==> config.mk <==
export PLATFORM = asap7
export DESIGN_NAME = alu_unit
export DESIGN_NICKNAME = d
export VERILOG_FILES = /design/src/rtl/alu_pkg.sv /design/src/rtl/alu_addsub.sv /design/src/rtl/alu_unit.sv
export SDC_FILE = /design/constraint.sdc
export NUM_CORES = 1
export LEC_CHECK = 0
export BUFFER_PORTS_ARGS = -buffer_cell BUFx2_ASAP7_75t_R
export CORE_ASPECT_RATIO = 0.9
export CORE_MARGIN = 1
export CORE_UTILIZATION = 45
export CORNER = TC
export CTS_CLUSTER_SIZE = 16
export DETAILED_ROUTE_END_ITERATION = 8
export GPL_ROUTABILITY_DRIVEN = 0
export PLACE_DENSITY_LB_ADDON = 0.08
export SYNTH_ARGS = -nofsm -noshare
export SYNTH_HDL_FRONTEND = slang
export SYNTH_SLANG_ARGS = --single-unit
==> constraint.sdc <==
# times in ps, capacitances in fF
create_clock -name clk -period 733 [get_ports clk]
set_clock_uncertainty 20 [all_clocks]
set_input_delay 109.95 -clock clk [delete_from_list [all_inputs] [get_ports clk]]
set_output_delay 109.95 -clock clk [all_outputs]
set_load 5 [all_outputs]
==> src/rtl/alu_pkg.sv <==
`default_nettype none
// ============================================================================
// Module      : alu_pkg
// Description : Shared opcode encodings and opcode type for the registered
//               ALU (alu_unit) and its add/subtract helper.
// Revision    : 1.0 - initial release
// ============================================================================
package alu_pkg;

    // Opcode encodings presented on the 3-bit sel port.
    localparam logic [2:0] OP_ADD = 3'b000;
    localparam logic [2:0] OP_SUB = 3'b001;
    localparam logic [2:0] OP_AND = 3'b010;
    localparam logic [2:0] OP_OR  = 3'b011;
    localparam logic [2:0] OP_XOR = 3'b100;
    localparam logic [2:0] OP_NOT = 3'b101;
    localparam logic [2:0] OP_SHL = 3'b110;
    localparam logic [2:0] OP_SHR = 3'b111;

    // Typed view of the opcode, used for decoding in the top level.
    typedef enum logic [2:0] {
        ALU_ADD = OP_ADD,
        ALU_SUB = OP_SUB,
        ALU_AND = OP_AND,
        ALU_OR  = OP_OR,
        ALU_XOR = OP_XOR,
        ALU_NOT = OP_NOT,
        ALU_SHL = OP_SHL,
        ALU_SHR = OP_SHR
    } alu_op_t;

endpackage : alu_pkg
`default_nettype wire

==> src/rtl/alu_addsub.sv <==
`default_nettype none
// ============================================================================
// Module      : alu_addsub
// Description : Combinational WIDTH+1-bit adder/subtractor shared by the ADD
//               and SUB opcodes of alu_unit.
// Revision    : 1.0 - initial release
//
// Ports:
//   a              in   WIDTH  operand A
//   b              in   WIDTH  operand B
//   sub            in   1      0 = a + b, 1 = a - b
//   sum            out  WIDTH  low WIDTH bits of the result (mod 2^WIDTH)
//   cout_or_borrow out  1      carry-out for add, borrow (a < b) for subtract
// ============================================================================
module alu_addsub
    import alu_pkg::*;
#(
    parameter int WIDTH = 4
) (
    input  logic [WIDTH-1:0] a,
    input  logic [WIDTH-1:0] b,
    input  logic             sub,
    output logic [WIDTH-1:0] sum,
    output logic             cout_or_borrow
);

    logic [WIDTH:0] w_a_ext;
    logic [WIDTH:0] w_b_ext;
    logic [WIDTH:0] w_result;

    assign w_a_ext = {1'b0, a};
    assign w_b_ext = {1'b0, b};

    // Zero-extending both operands makes bit WIDTH the carry for an add and,
    // because the difference wraps modulo 2^(WIDTH+1), exactly the borrow
    // (set iff a < b) for a subtract.
    assign w_result = sub ? (w_a_ext - w_b_ext) : (w_a_ext + w_b_ext);

    assign sum            = w_result[WIDTH-1:0];
    assign cout_or_borrow = w_result[WIDTH];

endmodule : alu_addsub
`default_nettype wire

==> src/rtl/alu_unit.sv <==
`default_nettype none
// ============================================================================
// Module      : alu_unit
// Description : Registered WIDTH-bit ALU, eight opcodes, one-cycle latency,
//               one operation per cycle, with carry/borrow/shift-out flag.
// Revision    : 1.0 - initial release
//
// Ports:
//   clk        in   1      clock, all state updates on the rising edge
//   rst        in   1      synchronous active-high reset
//   in_valid   in   1      a, b and sel carry a request this cycle
//   a          in   WIDTH  operand A
//   b          in   WIDTH  operand B
//   sel        in   3      opcode (see alu_pkg)
//   y          out  WIDTH  registered result
//   c          out  1      registered carry / borrow / shift-out flag
//   out_valid  out  1      y and c hold the previous cycle's request result
// ============================================================================
module alu_unit
    import alu_pkg::*;
#(
    parameter int WIDTH = 4
) (
    input  logic             clk,
    input  logic             rst,
    input  logic             in_valid,
    input  logic [WIDTH-1:0] a,
    input  logic [WIDTH-1:0] b,
    input  logic [2:0]       sel,
    output logic [WIDTH-1:0] y,
    output logic             c,
    output logic             out_valid
);

    alu_op_t          w_op;
    logic [WIDTH-1:0] w_addsub_sum;
    logic             w_addsub_cout;
    logic [WIDTH-1:0] w_y_next;
    logic             w_c_next;

    logic [WIDTH-1:0] r_y;
    logic             r_c;
    logic             r_out_valid;

    assign w_op = alu_op_t'(sel);

    // One adder serves both ADD and SUB; only sel[0] distinguishes them.
    alu_addsub #(
        .WIDTH          (WIDTH)
    ) u_addsub (
        .a              (a),
        .b              (b),
        .sub            (w_op == ALU_SUB),
        .sum            (w_addsub_sum),
        .cout_or_borrow (w_addsub_cout)
    );

    // Opcode mux. The default branch catches non-2-state opcodes in
    // simulation and registers a clean zero result.
    always_comb begin
        w_y_next = '0;
        w_c_next = 1'b0;
        case (w_op)
            ALU_ADD: begin
                w_y_next = w_addsub_sum;
                w_c_next = w_addsub_cout;
            end
            ALU_SUB: begin
                w_y_next = w_addsub_sum;
                w_c_next = w_addsub_cout;
            end
            ALU_AND: w_y_next = a & b;
            ALU_OR:  w_y_next = a | b;
            ALU_XOR: w_y_next = a ^ b;
            ALU_NOT: w_y_next = ~a;
            ALU_SHL: begin
                w_y_next = {a[WIDTH-2:0], 1'b0};
                w_c_next = a[WIDTH-1];
            end
            ALU_SHR: begin
                w_y_next = {1'b0, a[WIDTH-1:1]};
                w_c_next = a[0];
            end
            default: begin
                w_y_next = '0;
                w_c_next = 1'b0;
            end
        endcase
    end

    // Output register: results load only on a request; idle cycles hold
    // the last result and drop out_valid.
    always_ff @(posedge clk) begin
        if (rst) begin
            r_y         <= '0;
            r_c         <= 1'b0;
            r_out_valid <= 1'b0;
        end else begin
            r_out_valid <= in_valid;
            if (in_valid) begin
                r_y <= w_y_next;
                r_c <= w_c_next;
            end
        end
    end

    assign y         = r_y;
    assign c         = r_c;
    assign out_valid = r_out_valid;

endmodule : alu_unit
`default_nettype wire

== After elaboration in Yosys (flattened, before gate mapping) ==
Index checks and enable logic that the tools add are counted.
Storage, ports and cells
  logic and storage cells: 21
  output and inout bits: 6
  bits in registers: 6
Operators by class
  $add $sub $neg: 2
  bitwise operators: 4
  multiplexer cells: 3
  reductions and logical operators: 2
  equality and inequality tests: 7
Operators with widths (count)
  one-hot mux 4 bit (7 select lines): 1
  equality test 3 bit, second input constant: 4
  equality test 3 x 2 -> 1 bit, second input constant: 2
  adder 4 x 4 -> 5 bit: 1
  two-way mux 5 bit: 1
  subtractor 4 x 4 -> 5 bit: 1
  AND 4 bit: 1
  NOT 4 bit: 1
  OR 4 bit: 1
  bitwise XOR 4 bit: 1
  equality test 3 x 1 -> 1 bit, second input constant: 1
  logical NOT 3 bit: 1
  one-hot mux 1 bit (3 select lines): 1
  OR reduction 2 bit: 1

== Longest topological paths before layout ==
Gate-level depths: netlist of run 1.
  word-level depth: 3
  gate-level depth with buffers: 9
  gate-level depth less buffers: 9

== Modules after synthesis ==
From an unflattened synthesis of run 1, not the netlist that was laid out.
Second synthesis, totals
  cell total of the unflattened synthesis: 110
  area total of the unflattened synthesis: 12.218 µm²
Modules (own cells, without submodules)
  alu_unit: area each 8.267 µm², cells an instance 71, instances 1, sequential area each 1.750 µm²
  alu_addsub: area each 3.951 µm², cells an instance 39, instances 1, sequential area each 0.000 µm²

== Worst setup path after synthesis of run 1 ==
No wires, ideal clock.
  path type: input-to-reg
  start point: in sel[1]
  end point: reg r_y[2], in the netlist y[2]
  data required time: 706.2 ps
  slack: 286.5 ps
  data arrival time: 419.8 ps
  buffers on the path: 0
  cell stages on the path: 9
  cells stage by stage: NOR2x1 -> AO21x1 -> XNOR2x2 -> FAx1 -> FAx1 -> INVx1 -> AO32x1 -> OR4x1 -> OA211x2
Between the ends
  word-level cells in the longest chain between the ends: 3
RTL lines
  start: declaration: RTL line alu_unit.sv:29  | input logic [2:0] sel,
  equality test 3 x 1 -> 1 bit / logical NOT 3 bit (equally long branches): RTL line alu_unit.sv:53, alu_unit.sv:63
  two-way mux 5 bit / OR reduction 2 bit (equally long branches)
  one-hot mux 4 bit (7 select lines) *: RTL line alu_unit.sv:63  | case (w_op)
  end signal: assignment: RTL line alu_unit.sv:101  | r_y <= w_y_next;
  end: declaration: RTL line alu_unit.sv:41  | logic [WIDTH-1:0] r_y;
Mark *: on every way between the ends. The rest lies on a longest branch, timed or not.
A chain may end at the register's enable or synchronous reset.

== Worst setup path after layout of run 1 ==
  start point: in sel[2]
  end point: reg r_y[2], in the netlist y[2]
The elaborated chain is that of the path after synthesis.

==> results by group, run 1 <==
Setup path
  • CP most frequent cell: FAx1
  • CP Max Fanout: 12
  • CP Capture Type: flop
  • Critical path's slowest cell: FAx1
  • CP required: 742 ps
  • Startpoint Class: input pin
  • Worst path arrival time: 477 ps
  • Critical path class: in -> reg
  • Flop2flop setup slack: 593 ps
  • CP Cell Sequence: BUFx2 -> NOR2x1 -> AO21x1 -> XNOR2x2 -> FAx1 -> FAx1 -> INVx1 -> AO32x1 -> OR4x1 -> OA211x2
  • Worst Reg-to-Reg Cells: 3
  • CP max stage delay: 62 ps

Floorplan
  • Initial Util: 48.9%
  • DIE HEIGHT: 6.93 um
  • Boundary Pins: 20
  • Core footprint: 24.8 um^2
  • Rows: 17
  • Die area: 51.7 um^2
  • Die X: 7.47 um

Route
  • Drt total wl: 245 um
  • Routed len/inst: 1.51 um
  • Residual DRC count: 0
  • Initial DRC Count: 41
  • First drt pass iteration count: 4
  • Vias per inst: 6.44
  • Routed wl M4: 22 um
  • WL M2: 96 um
  • Final antenna-violating net count: 0
  • Routed via count: 1044
  • Wire length on M3: 116 um

Timing
  • Hold WS: 39.2 ps
  • Final setup fails: 0
  • Min Clock Period, post-route: 468 ps
  • Part of the cycle the worst path needs: 63.8%
  • Unrepaired setup endpoints after global routing: false
  • Worst slew margin: 68.0%
  • Hold Vio Cnt, Final: 0
  • Setup TNS: 0 ps
  • Max Fclk: 2140 MHz
  • Final Max Slew Viols: 0
  • Least-Margin Pin Slew: 102 ps

Clock network
  • Clock latency on the worst-skew pair: 35 ps
  • CTS sink count: 6
  • H-tree depth: 1
  • Worst-path clk slew: 12 ps
  • Clk buf depth: 2
  • CTS tree: built
  • Setup Buffers After CTS: 0
  • CTS Buf Count: 3
  • Post-CTS resize count: 0
  • Post-CTS Hold Fix Bufs: 0
  • CTS root buffer: BUFx2

Global routing
  • Largest net degree at the start of global routing: 17
  • Overall Global Routing Usage: 6.09%
  • GR Overflow Total: 0
  • Number of global-route vias before repair: 1037
  • Global-route wire length before repair: 429 um

Finish
  • Finished Core Util: 57.1%
  • Final layout net count: 146
  • Area growth syn-to-layout: 16.7%
  • Fill count: 152
  • Antenna Cells: 0
  • Share of cells above drive strength 1: 39.8%
  • FF/Latch Area: 1.75 um^2
  • Multi-input logic area: 8.97 um^2
  • Cell area after layout: 14.2 um^2

Worst hold path
  • Worst Hold Class: reg -> reg
  • WHS Path Cells: 1

Job
  • Max Cap Violations: 0

Logic synthesis
  • Post-Synthesis Cells: 112
  • Net Count, Synth: 128
  • Count of different cell masters after synthesis: 29
  • Yosys warns: 1
  • Seq/Total Area, Yosys: 14.4%
  • Synthesized area: 12.1 um^2
  • Post-Syn Area per Cell: 0.108 um^2
  • #FFs+latches synth: 6

Placement
  • Port bufs: 19
  • Placed inst area: 13.9 um^2
  • DP HPWL: 194 um

Power and ir drop
  • Leak: 10.2 nW
  • Peak supply drop: 1.00 mV
  • Power per cell area: 2650 mW/mm^2

Status
  • Outcome: finished, final reports clean
==> layer usage <==
layer  GRT usage (%)  share of wire [%]
M7                 0                  0
M6                 0                  0
M5              2.34                3.7
M4              1.57                9.0
M3              11.3                 47
M2              14.5                 39
==> final timing paths <==
check	from	to
max reg2reg	c	c
min reg2reg	y[3]	y[3]
max	sel[2]	y[2]
min	y[3]	y[3]
==> where the power goes <==
part | total [W] | switching, W | internal, W
Combinational | 0.0000191 | 0.0000103 | 0.00000879
Clock | 0.00000746 | 0.00000332 | 0.00000415
Sequential | 0.0000110 | 0.000000367 | 0.0000106
==> cell usage after synthesis (all sizes together) <==
master	n	area, um^2
AND2	10	0.875
OAI21	3	0.350
MAJ	2	0.262
NOR2	6	0.525
FA	2	0.408
INV	19	0.846
AND4	1	0.102
OA211	6	0.700
OA21	5	0.510
OR4	3	0.306
XNOR2	3	0.510
NAND2	5	0.437
OR3	6	0.525
AND5	1	0.117
AOI221	2	0.408
AO221	3	0.437
DFFHQN	6	1.75
XOR2	2	0.321
AND3	6	0.525
AO32	2	0.233
OA31	1	0.219
BUF	6	0.569
OA33	1	0.146
AOI211	1	0.175
AO21	10	0.875
==> cells in the final DEF, fill, tap and decap left out, types with 2 or more instances in the layout <==
cell type  count
BUFx2         22
NAND2x1        5
FAx1           2
AND3x1         6
AO21x1        10
OAI21x1        3
DFFHQNx1       6
OR4x1          3
OR3x1          6
AOI221x1       2
AO221x1        3
AO32x1         2
XOR2x2         2
XNOR2x1        2
AND2x2        10
OA21x2         5
OA211x2        6
NOR2x1         6
MAJx2          2
INVx1         18
==> registers in the layout (all words and copies together) (netlist names) <==
signal     flops
c              1
out_valid      1
y              4
==> through the flow <==
| stage | power, W | cells | setup WS [ps] |
|---|---|---|---|
| 3_3_place_gp | 0.0000302 | 159 | 236 |
| 2_1_floorplan | 0.0000266 | 112 | 286 |
| 3_5_place_dp | 0.0000303 | 159 | 230 |
| 6_report | 0.0000375 | 162 | 265 |
| 5_1_grt | 0.0000388 | 162 | 253 |
| 4_1_cts | 0.0000377 | 162 | 267 |
==> worst max-delay path: cells and delay by family <==
kind	cells	cell delay, ps
and+or+nand+nor	2	75
AOI/OAI and AO/OA	3	92
xor gates and xnor gates	1	38
adders and majority gates	2	117
buffers and inverters	2	43
==> kinds of logic (layout without fill, tap and decap cells) <==
group | after synthesis | count (layout) | synth area share, %
and+or+nand+nor | 38 | 38 | 28.1
buffers and inverters | 25 | 41 | 11.7
adders and majority gates | 4 | 4 | 5.53
DFF | 6 | 6 | 14.4
xor gates and xnor gates | 5 | 5 | 6.85
AOI/OAI and AO/OA | 34 | 34 | 33.4
==> final cells by class <==
class / instances / share of cell area (%)
Tap cell: 34 / 7.00
Clock buffer: 3 / 1.54
Timing Repair Buffer: 19 / 9.78
Inverter: 19 / 5.97
Sequential cell: 6 / 12.4
Multi-Input combinational cell: 81 / 63.3
Note: power is estimated with default switching activity, not from simulation.
==> run 2: changes to the inputs <==
- clock period: 733 -> 410 ps (I/O delays scaled with it)
==> run 2 against run 1 <==
Cell count rose by 4.9%. Sequential share of layout area fell by 0.58 points. Critical endpoint unchanged. Critical path depth did not move. Hold slack got worse by 18 ps. Sequential power rose by 79%. Clock power rose by 81%. Power rose by 85%. Die area did not move. Combinational power rose by 90%. Cell area rose by 4.9%.
==> results by group, run 2 (synthesis results as in run 1) <==
Power and ir drop
  • Leak: 11.0 nW (+8.4%)
  • Peak supply drop: 2.50 mV (+150%)
  • Power per cell area: 4680 mW/mm^2 (+76%)

Timing
  • Max Fclk: 2850 MHz
  • Fin worst setup slack: 59.1 ps (-206 ps)
  • Worst slew margin: 78.5% (+10 points)
  • Unrepaired setup endpoints after global routing: false
  • Hold Vio Cnt, Final: 0 (unchanged)
  • Setup TNS: 0 ps (unchanged)
  • Min Clock Period, post-route: 351 ps
  • Part of the cycle the worst path needs: 85.6%
  • Least-Margin Pin Slew: 68.9 ps (-33.4 ps)
  • Final setup fails: 0 (unchanged)
  • Final Max Slew Viols: 0 (unchanged)

Setup path
  • Startpoint Class: input pin
  • Worst path arrival time: 361 ps (-116 ps)
  • CP Capture Point: y[2]
  • Reg-to-reg endpoint: c
  • CP Capture Type: flop
  • CP Max Fanout: 4 (-8)
  • Crit path launch: b[0]
  • R2R Path Start: c
  • Flop2flop setup slack: 270 ps (-323 ps)
  • Worst Reg-to-Reg Cells: 3 (unchanged)
  • Critical path class: in -> reg
  • CP required: 420 ps (-322 ps)

Clock network
  • Post-CTS resize count: 0 (unchanged)
  • Post-CTS Hold Fix Bufs: 0 (unchanged)
  • Setup Buffers After CTS: 0 (unchanged)
  • Worst-path clk slew: 13 ps (about the same)
  • CTS tree: built
  • Clk buf depth: 2 (unchanged)
  • Clock latency on the worst-skew pair: 36 ps (about the same)
  • H-tree depth: 1 (unchanged)
  • CTS sink count: 6 (unchanged)
  • CTS root buffer: BUFx2
  • CTS Buf Count: 3 (unchanged)

Global routing
  • M2 Use GR: 15.0% (+0.50 points)
  • Overall Global Routing Usage: 6.77% (+0.68 points)
  • Gr busiest metal: M2
  • Global-route wire length before repair: 461 um (+7.5%)
  • GR Overflow Total: 0 (unchanged)
  • M4 Use GR: 2.44% (+0.86 points)
  • Number of global-route vias before repair: 1041 (+0.39%)
  • GR Util M3: 12.5% (+1.1 points)
  • Largest net degree at the start of global routing: 15 (-2)

Floorplan
  • Boundary Pins: 20 (unchanged)
  • Die area: 51.7 um^2 (unchanged)
  • Core footprint: 24.8 um^2 (unchanged)
  • Die X: 7.47 um (unchanged)
  • DIE HEIGHT: 6.93 um (unchanged)
  • Initial Util: 48.9% (unchanged)
  • Rows: 17 (unchanged)

Route
  • Drt total wl: 262 um (+6.9%)
  • Vias per inst: 6.37 (-1.1%)
  • First drt pass iteration count: 3 (-1)
  • Initial DRC Count: 30 (-27%)
  • Residual DRC count: 0 (unchanged)
  • Routed via count: 1083 (+3.7%)
  • Final antenna-violating net count: 0 (unchanged)
  • Routed len/inst: 1.54 um (+1.9%)

Placement
  • Port bufs: 19 (unchanged)
  • Placed inst area: 14.6 um^2 (+5.0%)
  • Setup WS pre-CTS: 21.0 ps (-209 ps)
  • DP HPWL: 209 um (+7.8%)

Status
  • Outcome: finished, final reports clean

Finish
  • Most common cell after layout, fill and taps aside: BUFx2
  • Most frequent cells in the layout: 22 x BUFx2, 18 x INVx1, 10 x AO21x1, 10 x AND2x2, 8 x BUFx3
  • Largest register FFs: 4 (unchanged)
  • Cell area after layout: 14.9 um^2 (+4.9%)
  • Area growth syn-to-layout: 22.5%
  • Share of cells above drive strength 1: 43.4% (+3.5 points)
  • Final layout net count: 154 (+5.5%)
  • Finished Core Util: 59.9% (+2.8 points)
  • Antenna Cells: 0 (unchanged)

Worst hold path
  • Worst Hold Class: in -> reg

Job
  • Max Cap Violations: 0 (unchanged)
==> run 2: final cells by class <==
| class | instances | area, um^2 |
|---|---|---|
| fill | 162 | 9.93 |
| multi-input combinational | 81 | 8.97 |
| timing repair buffer | 27 | 2.08 |
| sequential | 6 | 1.75 |
| tap | 34 | 0.991 |
| inverter | 19 | 0.846 |
| clock buffer | 3 | 0.219 |
==> run 2: report_power, final <==
part           switching (W)  internal [W]
Combinational      0.0000189     0.0000174
Sequential       0.000000664     0.0000190
Clock             0.00000612    0.00000742
==> run 2: worst min path at each step <==
stage / startpoint / slack (ps) / endpoint / cells after the start
2_1_floorplan: y[0] / 37 / y[0] / 1
3_3_place_gp: y[0] / 39 / y[0] / 1
3_5_place_dp: y[0] / 39 / y[0] / 1
4_1_cts: rst / 22 / y[3] / 2
5_1_grt: rst / 21 / y[0] / 2
6_report: rst / 21 / y[0] / 2
==> run 2: layer usage <==
layer | vias up | wire [um]
M1 | 437 | -
M3 | 61 | 120
M5 | 0 | 12
M4 | 12 | 27
M2 | 573 | 101
M7 | - | 0
M6 | 0 | 0
==> run 2: worst max-delay path: stages <==
cell     delay, ps
BUFx2           17
INVx1           16
AO21x1          21
XNOR2x2         38
FAx1            41
FAx1            55
INVx1           11
AO32x1          30
OR4x1           37
OA211x2         32
==> run 2: per-stage QoR <==
step | power [W] | std cells | hold WS [ps]
2_1_floorplan | 0.0000475 | 112 | 36.7
3_3_place_gp | 0.0000562 | 167 | 39.1
3_5_place_dp | 0.0000564 | 167 | 39.4
4_1_cts | 0.0000697 | 170 | 21.7
5_1_grt | 0.0000721 | 170 | 20.8
6_report | 0.0000695 | 170 | 21.3
